**src/rtl/bmem_line_adapter.sv**
```systemverilog
// rtl/bmem_line_adapter.sv - I/D cache line arbiter and 256-bit to 4x64-bit burst converter (optional BMEM_PERF_CTR_EN counters)
module bmem_line_adapter #(
    parameter int DATA_W = 64,
    parameter int LINE_W = 256,
    parameter int ADDR_W = 32
) (
    input  logic              clk,
    input  logic              rst,
    input  logic [ADDR_W-1:0] icache_addr,
    input  logic              icache_read,
    output logic [LINE_W-1:0] icache_rdata,
    output logic              icache_resp,
    input  logic [ADDR_W-1:0] dcache_addr,
    input  logic              dcache_read,
    input  logic              dcache_write,
    input  logic [LINE_W-1:0] dcache_wdata,
    output logic [LINE_W-1:0] dcache_rdata,
    output logic              dcache_resp,
    output logic [ADDR_W-1:0] bmem_addr,
    output logic              bmem_read,
    output logic              bmem_write,
    output logic [DATA_W-1:0] bmem_wdata,
    input  logic [DATA_W-1:0] bmem_rdata,
    input  logic              bmem_resp
);

    localparam int BEATS = LINE_W / DATA_W;
    localparam int CNT_W = $clog2(BEATS);
    localparam int OFF_W = $clog2(LINE_W / 8);

    typedef enum logic [2:0] {
        IDLE    = 3'd0,
        RD_REQ  = 3'd1,
        RD_DATA = 3'd2,
        WR_DATA = 3'd3,
        DONE    = 3'd4
    } state_t;

    state_t            state;
    state_t            state_nxt;
    logic [CNT_W-1:0]  beat_cnt;
    logic              last_grant_i;   // 1: I-cache was granted last, 0: D-cache
    logic              grant_i;        // owner of the transfer in flight
    logic [DATA_W-1:0] beat_buf [BEATS];
    logic [LINE_W-1:0] rd_line;
    logic              i_req;
    logic              d_req;
    logic              take_i;
    logic              take_d;
    logic              last_beat;
    logic              unused_addr_bits;

    // Line offsets never reach the burst port.
    assign unused_addr_bits = ^{icache_addr[OFF_W-1:0], dcache_addr[OFF_W-1:0]};

    // Round-robin grant: a lone requester wins, otherwise whoever did not win last time.
    always_comb begin
        i_req     = icache_read;
        d_req     = dcache_read | dcache_write;
        take_i    = i_req & (~d_req | ~last_grant_i);
        take_d    = d_req & ~take_i;
        last_beat = (beat_cnt == CNT_W'(BEATS - 1));
    end

    // Completed line: buffered beats below, the arriving final beat on top.
    always_comb begin
        rd_line = '0;
        for (int k = 0; k < BEATS - 1; k++) begin
            rd_line[k*DATA_W +: DATA_W] = beat_buf[k];
        end
        rd_line[LINE_W-1 -: DATA_W] = bmem_rdata;
    end

    // State register.
    always_ff @(posedge clk) begin
        if (rst) begin
            state <= IDLE;
        end else begin
            state <= state_nxt;
        end
    end

    // Next-state and burst/response strobes; strobes derive from state only.
    always_comb begin
        state_nxt   = state;
        bmem_read   = 1'b0;
        bmem_write  = 1'b0;
        bmem_wdata  = '0;
        icache_resp = 1'b0;
        dcache_resp = 1'b0;
        case (state)
            IDLE: begin
                if (take_i) begin
                    state_nxt = RD_REQ;
                end else if (take_d) begin
                    state_nxt = dcache_write ? WR_DATA : RD_REQ;
                end
            end
            RD_REQ: begin
                bmem_read = 1'b1;
                state_nxt = RD_DATA;
            end
            RD_DATA: begin
                if (bmem_resp && last_beat) begin
                    state_nxt = DONE;
                end
            end
            WR_DATA: begin
                bmem_write = 1'b1;
                bmem_wdata = beat_buf[beat_cnt];
                if (last_beat) begin
                    state_nxt = DONE;
                end
            end
            DONE: begin
                icache_resp = grant_i;
                dcache_resp = ~grant_i;
                state_nxt   = IDLE;
            end
            default: state_nxt = IDLE;
        endcase
    end

    // Grant bookkeeping, address/writeback capture, beat collection and line delivery.
    always_ff @(posedge clk) begin
        if (rst) begin
            beat_cnt     <= '0;
            last_grant_i <= 1'b0;
            grant_i      <= 1'b0;
            bmem_addr    <= '0;
            icache_rdata <= '0;
            dcache_rdata <= '0;
            for (int k = 0; k < BEATS; k++) begin
                beat_buf[k] <= '0;
            end
        end else begin
            case (state)
                IDLE: begin
                    beat_cnt <= '0;
                    if (take_i || take_d) begin
                        grant_i      <= take_i;
                        last_grant_i <= take_i;
                        bmem_addr    <= take_i ? {icache_addr[ADDR_W-1:OFF_W], {OFF_W{1'b0}}}
                                               : {dcache_addr[ADDR_W-1:OFF_W], {OFF_W{1'b0}}};
                    end
                    // The writeback line is captured so an early request drop cannot corrupt it.
                    if (take_d && dcache_write) begin
                        for (int k = 0; k < BEATS; k++) begin
                            beat_buf[k] <= dcache_wdata[k*DATA_W +: DATA_W];
                        end
                    end
                end
                RD_DATA: begin
                    if (bmem_resp) begin
                        if (last_beat) begin
                            beat_cnt <= '0;
                            if (grant_i) begin
                                icache_rdata <= rd_line;
                            end else begin
                                dcache_rdata <= rd_line;
                            end
                        end else begin
                            beat_buf[beat_cnt] <= bmem_rdata;
                            beat_cnt           <= beat_cnt + 1'b1;
                        end
                    end
                end
                WR_DATA: begin
                    beat_cnt <= last_beat ? '0 : beat_cnt + 1'b1;
                end
                default: begin
                    beat_cnt <= beat_cnt;
                end
            endcase
        end
    end

`ifdef BMEM_PERF_CTR_EN
    logic [31:0] rd_burst_count;
    logic [31:0] wr_burst_count;
    logic [31:0] contention_count;

    function automatic logic [31:0] sat_inc(input logic [31:0] v);
        return (v == 32'hFFFF_FFFF) ? v : v + 32'd1;
    endfunction

    // Saturating burst and contention counters, sampled at grant time.
    always_ff @(posedge clk) begin
        if (rst) begin
            rd_burst_count   <= '0;
            wr_burst_count   <= '0;
            contention_count <= '0;
        end else if (state == IDLE) begin
            if (i_req && d_req) begin
                contention_count <= sat_inc(contention_count);
            end
            if (take_i || (take_d && !dcache_write)) begin
                rd_burst_count <= sat_inc(rd_burst_count);
            end
            if (take_d && dcache_write) begin
                wr_burst_count <= sat_inc(wr_burst_count);
            end
        end
    end
`else
    // Performance counters are not built.
`endif

    // A simultaneous D read and write is a client protocol error; the write is served.
    a_no_dcache_rw: assert property (@(posedge clk) disable iff (rst) !(dcache_read && dcache_write));

endmodule
```
**config.mk**
```make
export PLATFORM = ihp-sg13g2
export DESIGN_NAME = bmem_line_adapter
export DESIGN_NICKNAME = d
export VERILOG_FILES = /design/src/rtl/bmem_line_adapter.sv
export SDC_FILE = /design/constraint.sdc
export NUM_CORES = 1
export LEC_CHECK = 0
export ABC_AREA = 1
export BUFFER_PORTS_ARGS = -buffer_cell sg13g2_buf_2
export CAP_MARGIN = 20
export CORE_ASPECT_RATIO = 1.1
export CORE_MARGIN = 22
export CORE_UTILIZATION = 55
export DETAILED_ROUTE_END_ITERATION = 12
export GPL_ROUTABILITY_DRIVEN = 0
export PLACE_DENSITY = 0.92
export SLEW_MARGIN = 5
export SYNTH_ARGS = -nofsm -noshare
export SYNTH_HDL_FRONTEND = slang
export SYNTH_SLANG_ARGS = --single-unit
```
**constraint.sdc**
```tcl
create_clock -name clk -period 1.5 [get_ports clk]
set_input_delay 0.075 -clock clk [delete_from_list [all_inputs] [get_ports clk]]
set_output_delay 0.075 -clock clk [all_outputs]
set_load 0.01 [all_outputs]
```
==> flow_metrics.env, run 1 <==
export IMPL_synth_warnings=1
export IMPL_routedWlPerCell_um=42.2
export IMPL_synth_comb_area_leader="simple AND/OR/NAND/NOR gates"
export IMPL_grt_pass1_wl_um=420000
export IMPL_grt_pass1_vias=45700
export IMPL_routed_via_count=52100
export IMPL_drtPass1Iterations=9
export IMPL_ys_ff_latch=803
export IMPL_max_cap_violations=0
export IMPL_drive_gt1_share_pct=25.2
export IMPL_synth_compound_area_share_pct=7.21
export IMPL_setup_viol=83
export IMPL_cp_max_fo=8
export IMPL_n_tap_cell=0
export IMPL_clk_latency_ns=0.38
export IMPL_synth_top_cell_by_area="dfrbpq_1"
export IMPL_cp_num_cells=7
export IMPL_max_stage_delay_ns=0.25
export IMPL_rows=103
export IMPL_dp_hpwl_um=209000
export IMPL_design_core_area_mm2=0.138
export IMPL_final_max_slew_viol_count=0
export IMPL_p_leak_nw=3110
export IMPL_synthTopCellsByArea="dfrbpq_1 52%, nand3_1 8.4%, nor2_1 8.1%"
export IMPL_synthesis_area_mm2=0.0764
export IMPL_syn_to_final_growth_pct=36.6
export IMPL_clock_sinks=803
export IMPL_crit_chain="inv_1 > buf_2 > buf_1 > a21oi_2 > o21ai_1 > a21oi_1 > buf_2"
export IMPL_r2r_cells=11
export IMPL_holdWs_ns=0.0957
export IMPL_grt_usage_pct=22.1
export IMPL_synth_common_cells="849 x nor2_1, 835 x nand2_1, 803 x dfrbpq_1"
export IMPL_clkTransAtPathRegs_ns=0.03
export IMPL_die_y_um=435
export IMPL_synth_area_mux_share_pct=0
export IMPL_failed_checks="fanout limit, setup timing"
export IMPL_drt_iter0_markers=7180
export IMPL_route_detailed_drc=0
export IMPL_synthMostInstantiatedCell="nor2_1"
export IMPL_drv_fanout=1
export IMPL_hp_class="input pin to flop"
export IMPL_vias_per_cell=6.88
export IMPL_die_w_um=399
export IMPL_clockBufferDepth=3
export IMPL_rsz0062_at_grt="true"
export IMPL_path_delay_family="buffers and inverters"
export IMPL_ios=1002
export IMPL_htree_levels=4
export IMPL_critical_path_endpoint_type="output port"
export IMPL_grt_overflow_total=0
export IMPL_pwr_density_cell_mw_per_mm2=598
export IMPL_yosysTopAreaCellShare_pct=51.5
export IMPL_hold_viol=0
export IMPL_period_share_pct=109
export IMPL_root_buffer="buf_16"
export IMPL_die_area_mm2=0.174
export IMPL_critPathSlowestCell="buf_1"
export IMPL_postLayoutSetupSlackWorst_ns=-0.135
export IMPL_postSynthCellCount=5025
export IMPL_tightest_slew_ns=0.425
export IMPL_fin_crit_ns=1.63
export IMPL_initial_core_util_pct=55.2
export IMPL_path_buf_inv=4
export IMPL_status="complete, but fails checks"
export IMPL_crit_top_cell="buf_2"
export IMPL_irDropWorstVdd_v=0.0123
export IMPL_maxSlewHeadroom_pct=83.1
export IMPL_critPathLaunchType="flop"
export IMPL_worstPathArrival_ns=1.56
export IMPL_fin_util_pct=75.4
export IMPL_drt_total_wl_um=319000
export IMPL_setup_tns_ns=-3.37
export IMPL_synth_avg_cell_area_um2=15.2
export IMPL_post_place_ws_ns=-0.105
export IMPL_synthDistinctLibCells=25
export IMPL_synth_xor_area_share_pct=0
export IMPL_antenna_found_initial=5
export IMPL_port_buffers=986
export IMPL_synth_main_ff_cell="dfrbpq_1"
export IMPL_fin_nets=7953
export IMPL_yosys_area_share_simple_pct=31.1
export IMPL_required_ns=1.42
export IMPL_numCtsBuffers=118
export IMPL_ys_seq_area_share_pct=51.5
export IMPL_worst_setup_path_type="flop to output port"
export IMPL_holdPathStages=5
export IMPL_fmax_ghz=0.612
export IMPL_cts_tree="done"
export IMPL_r2r_slack_ns=-0.10
export IMPL_ant_nets=0
export IMPL_skew_ns=0.0450
export IMPL_grt_max_degree=17
## worst register-to-register path, stage by stage (launching register included)
cell	delay, ns
dfrbpq_2	0.21
nor2_2	0.05
buf_2	0.10
nand3_1	0.05
buf_4	0.10
nor2_2	0.05
nor2b_2	0.12
buf_8	0.13
buf_2	0.14
buf_1	0.23
nand3_1	0.19
nand2_1	0.12
## power by group
group          switching (mW)  internal [mW]  total, mW
clock                    7.30           12.6       19.9
sequential              0.815           31.0       31.8
combinational            7.09           3.58       10.7
## stage by stage
step | instance area (µm²) | std cells | total power [mW]
finish | 104000 | 7576 | 62.4
global route | 104000 | 7575 | 63.3
CTS | 103000 | 7552 | 59.8
detailed placement | 91900 | 7121 | 39.9
global placement | 91900 | 7117 | 39.6
floorplan | 82200 | 5831 | 36.2
## flip-flops by register name (all words and copies together) (netlist names), named ones only
name	count
dcache_rdata	256
bmem_addr	27
state	3
beat_cnt	2
icache_rdata	256
grant_i	1
beat_buf	256
## logic make-up (layout without fill, tap and decap cells)
logic type | after synthesis | in the layout
and+or+nand+nor | 2870 | 2870
AOI/OAI and AO/OA | 607 | 607
DFF | 803 | 803
other | 2 | 811
buffers and inverters | 743 | 2485
## path summary, 6_finish.rpt
kind | from | to
setup / recovery | flop | bmem_wdata[48]
hold / removal | icache_addr[31] | bmem_addr[31]
setup reg to reg | state[2] | beat_buf[1][7]
hold reg to reg | beat_buf[3][16] | beat_buf[3][16]
## repair_timing
item	CTS	global route
hold buffers	292	8
resized for setup	107	164
pin swaps	43	57
hold endpoints to repair	284	13
setup endpoints to repair	95	457
setup buffers	9	14
## routing by layer
| layer | part of all wire [%] | routed length [µm] | GRT usage, % |
|---|---|---|---|
| Metal5 | 1.4 | 4450 | 0.107 |
| Metal4 | 21 | 68600 | 10.6 |
| Metal3 | 35 | 111000 | 27.9 |
| Metal2 | 42 | 135000 | 53.7 |
## cells in the final DEF, fill, tap and decap left out, types with 3 or more instances in the layout
master,n
o21ai_1,192
nor2_1,844
nor2b_2,3
dfrbpq_2,6
antennanp,3
dfrbpq_1,797
buf_4,63
buf_16,137
buf_2,1109
nor2_2,409
buf_8,95
nand3_1,710
a21oi_2,68
buf_1,445
nand2_2,6
nand2b_1,28
dlygate4sd3_1,300
a21oi_1,347
inv_1,330
nor3_1,30
tiehi,803
nand2_1,831
tielo,5
inv_2,4
## area by class of cell
type	instances	area (µm²)
Sequential cell	803	39300
Fill cell	5071	34000
Multi-Input combinational cell	3477	29700
Timing Repair Buffer	2019	21700
Clock buffer	130	5900
Tie cell	808	5860
Inverter	336	1850
Antenna cell	3	16.3
Power figures use the tool's default switching activity.
==> run 2: changes to the inputs <==
ABC_AREA = 0   (was 1)
PLACE_DENSITY = 0.93   (was 0.92)
==> run 2 against run 1 <==
Compared with the run above:
- the flow still finishes with violations (fanout limit, setup timing)
- sequential share of layout area increased by 2.6 points
- clock power about the same
- sequential power decreased by 6%
- largest cell class unchanged
- power decreased by 12%
- maximum frequency increased by 5.9%
- global-route usage decreased by 0.34 points
- routed wire length decreased by 7.1%
- utilization increased by 0.88 points
==> flow_metrics.env, run 2 <==
export IMPL_pwr_share_comb_pct=8.3
export IMPL_tightest_slew_ns=0.459
export IMPL_port_buffers=986
export IMPL_period_share_pct=103
export IMPL_syn_to_final_growth_pct=38.0
export IMPL_grt_pass1_vias=41100
export IMPL_grt_use_metal3_pct=26.9
export IMPL_fin_nets=6500
export IMPL_grt_max_degree=17
export IMPL_critical_path_endpoint_type="flop"
export IMPL_postSynthCellCount=3631
export IMPL_synthTopCellsByArea="dfrbpq_1 56%, o21ai_1 7.4%, nand3b_1 6.9%"
export IMPL_yosys_area_share_simple_pct=17.6
export IMPL_required_ns=1.65
export IMPL_holdPathStages=4
export IMPL_reg2reg_to="icache_rdata[187]"
export IMPL_n_tap_cell=0
export IMPL_cp_max_fo=8
export IMPL_p_leak_nw=2910
export IMPL_grt_pass1_wl_um=388000
export IMPL_setup_tns_ns=-0.0508
export IMPL_final_max_slew_viol_count=0
export IMPL_pwr_share_clk_pct=36.8
export IMPL_die_y_um=420
export IMPL_synth_common_cells="803 x dfrbpq_1, 579 x o21ai_1, 411 x nand2_1"
export IMPL_busiest_layer="Metal2"
export IMPL_vias_per_cell=7.45
export IMPL_htree_levels=4
export IMPL_routed_via_count=45600
export IMPL_antenna_found_initial=1
export IMPL_seq_power_share_pct=55.0
export IMPL_synth_xor_area_share_pct=0
export IMPL_synth_avg_cell_area_um2=19.5
export IMPL_rows=99
export IMPL_drv_fanout=1
export IMPL_die_w_um=386
export IMPL_grt_usage_pct=21.8
export IMPL_fin_crit_ns=1.54
export IMPL_hp_class="input pin to flop"
export IMPL_routedWlPerCell_um=48.5
export IMPL_critPathLaunchType="input pin"
export IMPL_antennaDiodeCount=0
export IMPL_mostFrequentLayoutCells="1104 x buf_2, 803 x tiehi, 797 x dfrbpq_1"
export IMPL_drive_gt1_share_pct=23.3
export IMPL_worstPathArrival_ns=1.69
export IMPL_fin_area_mm2=0.0976
export IMPL_maxSlewHeadroom_pct=81.7
export IMPL_grt_overflow_total=0
export IMPL_ys_seq_area_share_pct=55.6
export IMPL_worst_setup_path_type="input pin to flop"
export IMPL_synthesis_area_mm2=0.0707
export IMPL_r2r_cells=8
export IMPL_synth_main_ff_cell="dfrbpq_1"
export IMPL_holdWs_ns=0.0626
export IMPL_yosysTopAreaCellShare_pct=55.6
export IMPL_fin_util_pct=76.3
export IMPL_clk_latency_ns=0.36
export IMPL_setup_viol=3
export IMPL_drt_iter0_markers=7121
export IMPL_clockBufferDepth=3
export IMPL_ios=1002
export IMPL_max_cap_violations=0
export IMPL_initial_core_util_pct=55.3
export IMPL_failed_checks="fanout limit, setup timing"
export IMPL_die_area_mm2=0.162
export IMPL_clkTransAtPathRegs_ns=0.03
export IMPL_clock_sinks=803
export IMPL_postLayoutSetupSlackWorst_ns=-0.0441
export IMPL_route_detailed_drc=0
export IMPL_synthDistinctLibCells=33
export IMPL_synth_warnings=1
export IMPL_p_int_mw=44.4
export IMPL_post_place_ws_ns=-0.247
export IMPL_layout_commonest_cell="buf_2"
export IMPL_r2r_start="state[1]"
export IMPL_metal4_usage_pct=10.6
export IMPL_root_buffer="buf_16"
export IMPL_p_sw_mw=10.3
export IMPL_design_core_area_mm2=0.128
export IMPL_metal2_usage_pct=53.2
export IMPL_drtPass1Iterations=5
export IMPL_skew_ns=0.0189
export IMPL_status="complete, but fails checks"
export IMPL_rsz0062_at_grt="true"
export IMPL_synth_top_cell_by_area="dfrbpq_1"
export IMPL_numCtsBuffers=118
export IMPL_dpl_cell_area_mm2=0.0847
export IMPL_fmax_ghz=0.648
export IMPL_synth_comb_area_leader="simple AND/OR/NAND/NOR gates"
export IMPL_drt_total_wl_um=297000
export IMPL_largest_registers="beat_buf (256), dcache_rdata (256), icache_rdata (256)"
export IMPL_synthMostInstantiatedCell="dfrbpq_1"
export IMPL_pwr_density_cell_mw_per_mm2=560
export IMPL_irDropWorstVdd_v=0.0179
export IMPL_ant_nets=0
export IMPL_ys_ff_latch=803
export IMPL_dp_hpwl_um=171000
export IMPL_cts_tree="done"
export IMPL_synth_area_mux_share_pct=3.47
export IMPL_p_sw_share_pct=18.8
export IMPL_hold_viol=0
export IMPL_synth_compound_area_share_pct=13.8
export IMPL_hp_start="dcache_wdata[97]"
export IMPL_hold_path_end="beat_buf[1][33]"
export IMPL_r2r_slack_ns=-0.01
## run 2: cell types whose count changed after synthesis, moves of 192 or more
| cell | delta |
|---|---|
| nor2_2 | -404 |
| a21oi_1 | -193 |
| nor2b_1 | +192 |
| nor2_1 | -844 |
| nand2_1 | -424 |
| a22oi_1 | +194 |
| nand3_1 | -709 |
| o21ai_1 | +387 |
| inv_1 | -301 |
| nand3b_1 | +383 |
## run 2: power groups by stage
stage | Clock (mW) | Combinational (mW) | Sequential [mW]
after floorplan | 0 | 2.30 | 30.1
after global placement | 0 | 3.10 | 30.2
after detailed placement | 0 | 3.19 | 30.2
after CTS | 19.1 | 3.93 | 30.0
after global routing | 20.4 | 4.64 | 30.0
final | 20.1 | 4.51 | 30.0
## run 2: cell families (layout without fill, tap and decap cells)
logic type / after synthesis / count (layout)
simple gates: 1287 / 1287
compound gates: 1022 / 1022
flops: 803 / 803
buf+inv: 452 / 2135
mux: 65 / 65
other cells: 2 / 808
## run 2: worst max-delay path, cell delays in order
cell	delay, ns
dlygate4sd3_1	0.41
buf_2	0.13
o21ai_1	0.13
and2_2	0.24
buf_1	0.23
a21oi_1	0.14
a221oi_1	0.33
## run 2: final cells by class
| type | instances | area, µm² |
|---|---|---|
| inverters | 31 | 169 |
| repair buffers | 1974 | 21600 |
| fillers | 4151 | 30300 |
| multi-input cells | 2374 | 24700 |
| flip-flops and latches | 803 | 39300 |
| tie cells | 808 | 5860 |
| clock buffers | 130 | 5900 |
## run 2: how the worst max path moves through the flow
stage | start | to | slack (ns) | cells after the start
floorplan | state[2] | beat_buf[2][10] | 0.39 | 8
global route | state[1] | icache_rdata[119] | -0.11 | 8
CTS | flop | bmem_wdata[62] | 0.002 | 5
finish | dcache_write | bmem_addr[13] | -0.04 | 7
detailed placement | grant_i | beat_buf[3][28] | -0.25 | 8
global placement | beat_cnt[1] | icache_rdata[18] | -0.03 | 8
## run 2: stage by stage
| step | total power, mW | instances |
|---|---|---|
| after floorplan | 32.4 | 4437 |
| after global placement | 33.3 | 5607 |
| after detailed placement | 33.4 | 5614 |
| after CTS | 53.0 | 6102 |
| after global routing | 55.1 | 6120 |
| final | 54.7 | 6120 |
## run 2: timing repair
| item | in CTS | in global routing |
|---|---|---|
| endpoints found under the setup margin | 452 | 512 |
| gates resized for setup | 66 | 139 |
| setup buffers | 9 | 19 |
| hold buffers | 351 | 0 |
| hold endpoints to repair | 405 | 0 |
| pin swaps | 3 | 30 |
## run 2: routing by layer
metal / vias up / wire length [µm]
Metal5: - / 2510
Metal1: 17500 / -
Metal2: 21600 / 125000
Metal3: 6175 / 103000
Metal4: 378 / 66800
==> run 3: changes to the inputs <==
CORE_UTILIZATION = 30   (was 55)
PLACE_DENSITY = 0.6   (was 0.93)
==> run 3 against run 2 <==
Compared with the run above:
- the run ends with fanout limit unresolved
- largest power group unchanged
- routed wire length fell by 22%
- clock skew rose by 0.013 ns
- power fell by 1.9%
- hold slack improved by 0.079 ns
- global-route usage fell by 12 points
- critical path type unchanged
- count of clock-buffer cells in the layout did not move
- critical path depth rose by 2
- maximum frequency rose by 5.9%
- cell count rose by 0.41%
==> flow_metrics.env, run 3 (synthesized netlist as in run 2, its figures left out) <==
export IMPL_numCtsBuffers=118
export IMPL_clkTransAtPathRegs_ns=0.03
export IMPL_crit_chain="dlygate4sd3_1 > buf_2 > buf_8 > buf_8 > buf_8 > buf_1 > buf_2 > a221oi_1 > dlygate4sd3_1"
export IMPL_setup_viol=0
export IMPL_root_buffer="buf_16"
export IMPL_critPathLaunchType="input pin"
export IMPL_grt_usage_pct=10.3
export IMPL_p_int_mw=44.5
export IMPL_rows=134
export IMPL_hold_viol=0
export IMPL_path_delay_family="buffers and inverters"
export IMPL_status="complete, but fails checks"
export IMPL_die_w_um=507
export IMPL_drive_gt1_share_pct=23.4
export IMPL_clk_latency_ns=0.39
export IMPL_critPathSlowestCell="dlygate4sd3_1"
export IMPL_max_cap_violations=0
export IMPL_p_sw_share_pct=16.9
export IMPL_final_max_slew_viol_count=0
export IMPL_fin_util_pct=42.1
export IMPL_period_share_pct=97.2
export IMPL_grt_pass1_vias=36300
export IMPL_critical_path_endpoint_type="flop"
export IMPL_crit_top_cell="buf_8"
export IMPL_skew_ns=0.0323
export IMPL_pwr_share_clk_pct=36.1
export IMPL_maxSlewHeadroom_pct=86.6
export IMPL_grt_max_degree=17
export IMPL_vias_per_cell=5.75
export IMPL_rsz0062_at_grt="true"
export IMPL_p_leak_nw=9230
export IMPL_grt_overflow_total=0
export IMPL_pwr_density_cell_mw_per_mm2=544
export IMPL_total_power_mw=53.6
export IMPL_max_stage_delay_ns=0.42
export IMPL_layout_commonest_cell="buf_2"
export IMPL_design_core_area_mm2=0.234
export IMPL_routed_via_count=35300
export IMPL_initial_core_util_pct=30.2
export IMPL_mostFrequentLayoutCells="1088 x buf_2, 803 x tiehi, 799 x dfrbpq_1"
export IMPL_fmax_ghz=0.686
export IMPL_busiest_layer="Metal2"
export IMPL_largest_registers="beat_buf (256), dcache_rdata (256), icache_rdata (256)"
export IMPL_place_inst=5625
export IMPL_grt_use_metal3_pct=18.2
export IMPL_metal4_usage_pct=0.378
export IMPL_drt_iter0_markers=2268
export IMPL_cp_max_fo=8
export IMPL_antenna_found_initial=0
export IMPL_worstPathArrival_ns=1.71
export IMPL_routedWlPerCell_um=37.7
export IMPL_hp_class="input pin to flop"
export IMPL_cts_tree="done"
export IMPL_clock_sinks=803
export IMPL_dp_hpwl_um=187000
export IMPL_tightest_slew_ns=0.337
export IMPL_ios=1002
export IMPL_p_sw_mw=9.08
export IMPL_die_y_um=553
export IMPL_drtPass1Iterations=5
export IMPL_drv_fanout=1
export IMPL_die_area_mm2=0.280
export IMPL_num_fill_cells=13900
export IMPL_htree_levels=4
export IMPL_seq_power_share_pct=55.9
export IMPL_fin_crit_ns=1.46
export IMPL_worst_setup_path_type="input pin to flop"
export IMPL_n_tap_cell=0
export IMPL_clockBufferDepth=3
export IMPL_failed_checks="fanout limit"
export IMPL_syn_to_final_growth_pct=39.4
export IMPL_port_buffers=986
export IMPL_finalNonFillerCells=6145
export IMPL_grt_pass1_wl_um=319000
export IMPL_drt_total_wl_um=232000
export IMPL_metal2_usage_pct=23.1
export IMPL_ant_nets=0
export IMPL_irDropWorstVdd_v=0.0169
export IMPL_antennaDiodeCount=0
export IMPL_route_detailed_drc=0
export IMPL_required_ns=1.75
export IMPL_path_buf_inv=8
export IMPL_fin_nets=6525
export IMPL_pwr_share_comb_pct=8.0
==> run 3: cell types whose count changed in the layout (fill, tap and decap cells not counted), sizes merged <==
cell	change
dlygate4sd3	+28
buf	-3
==> run 3: worst paths after layout <==
check                           end               from  slack, ns  cells after the start
hold reg to reg   icache_rdata[136]  icache_rdata[136]       0.29                      2
setup / recovery      bmem_addr[10]                rst       0.04                      9
hold / removal              grant_i        icache_read       0.14                      4
setup reg to reg  dcache_rdata[240]           state[2]       0.06                      8
==> run 3: power by group through the flow <==
stage,sequential [mW],combinational (mW),clock [mW]
floorplan,30.1,2.30,0
global placement,30.2,3.41,0
detailed placement,30.2,3.43,0
CTS,29.9,4.11,19.5
global route,30.0,4.60,20.3
finish,30.0,4.29,19.4
==> run 3: worst register-to-register path: cells and delay by family, from the launching register on <==
family | cells | stage delay [ns]
buffers and inverters | 4 | 0.58
and+or+nand+nor | 3 | 0.48
DFF | 1 | 0.19
AOI/OAI and AO/OA | 1 | 0.08
==> run 3: through the flow <==
stage / area (µm²) / hold slack [ns] / worst slack (ns) / setup TNS [ns]
after floorplan: 76600 / 0.174 / 0.390 / 0
after global placement: 85300 / 0.249 / 0.0296 / 0
after detailed placement: 85400 / 0.247 / -0.0440 / -0.174
after CTS: 97700 / 0.0681 / -0.212 / -8.78
after global routing: 98600 / 0.0672 / -0.197 / -14.94
final: 98600 / 0.142 / 0.0413 / 0
==> run 3: routing by layer <==
| layer | part of all wire, % | wire length (µm) |
|---|---|---|
| Metal3 | 49 | 113000 |
| Metal5 | 0.12 | 281 |
| Metal2 | 48 | 111000 |
| Metal4 | 3.4 | 7890 |
==> run 3: final cells by class <==
cell class	count	area, µm²	share of cell area (%)
clock buffers	130	5900	5.98
tie cells	808	5860	5.95
repair buffers	1999	22600	22.9
flip-flops and latches	803	39300	39.9
multi-input cells	2374	24700	25.1
inverters	31	169	0.171
==> run 3: what timing repair did <==
action | 4_1_cts | 5_1_grt
endpoints found under the setup margin | 98 | 238
hold buffers | 379 | 0
setup buffers | 1 | 11
resized for setup | 46 | 83
pin swaps | 2 | 26
endpoints found under the hold margin | 417 | 0
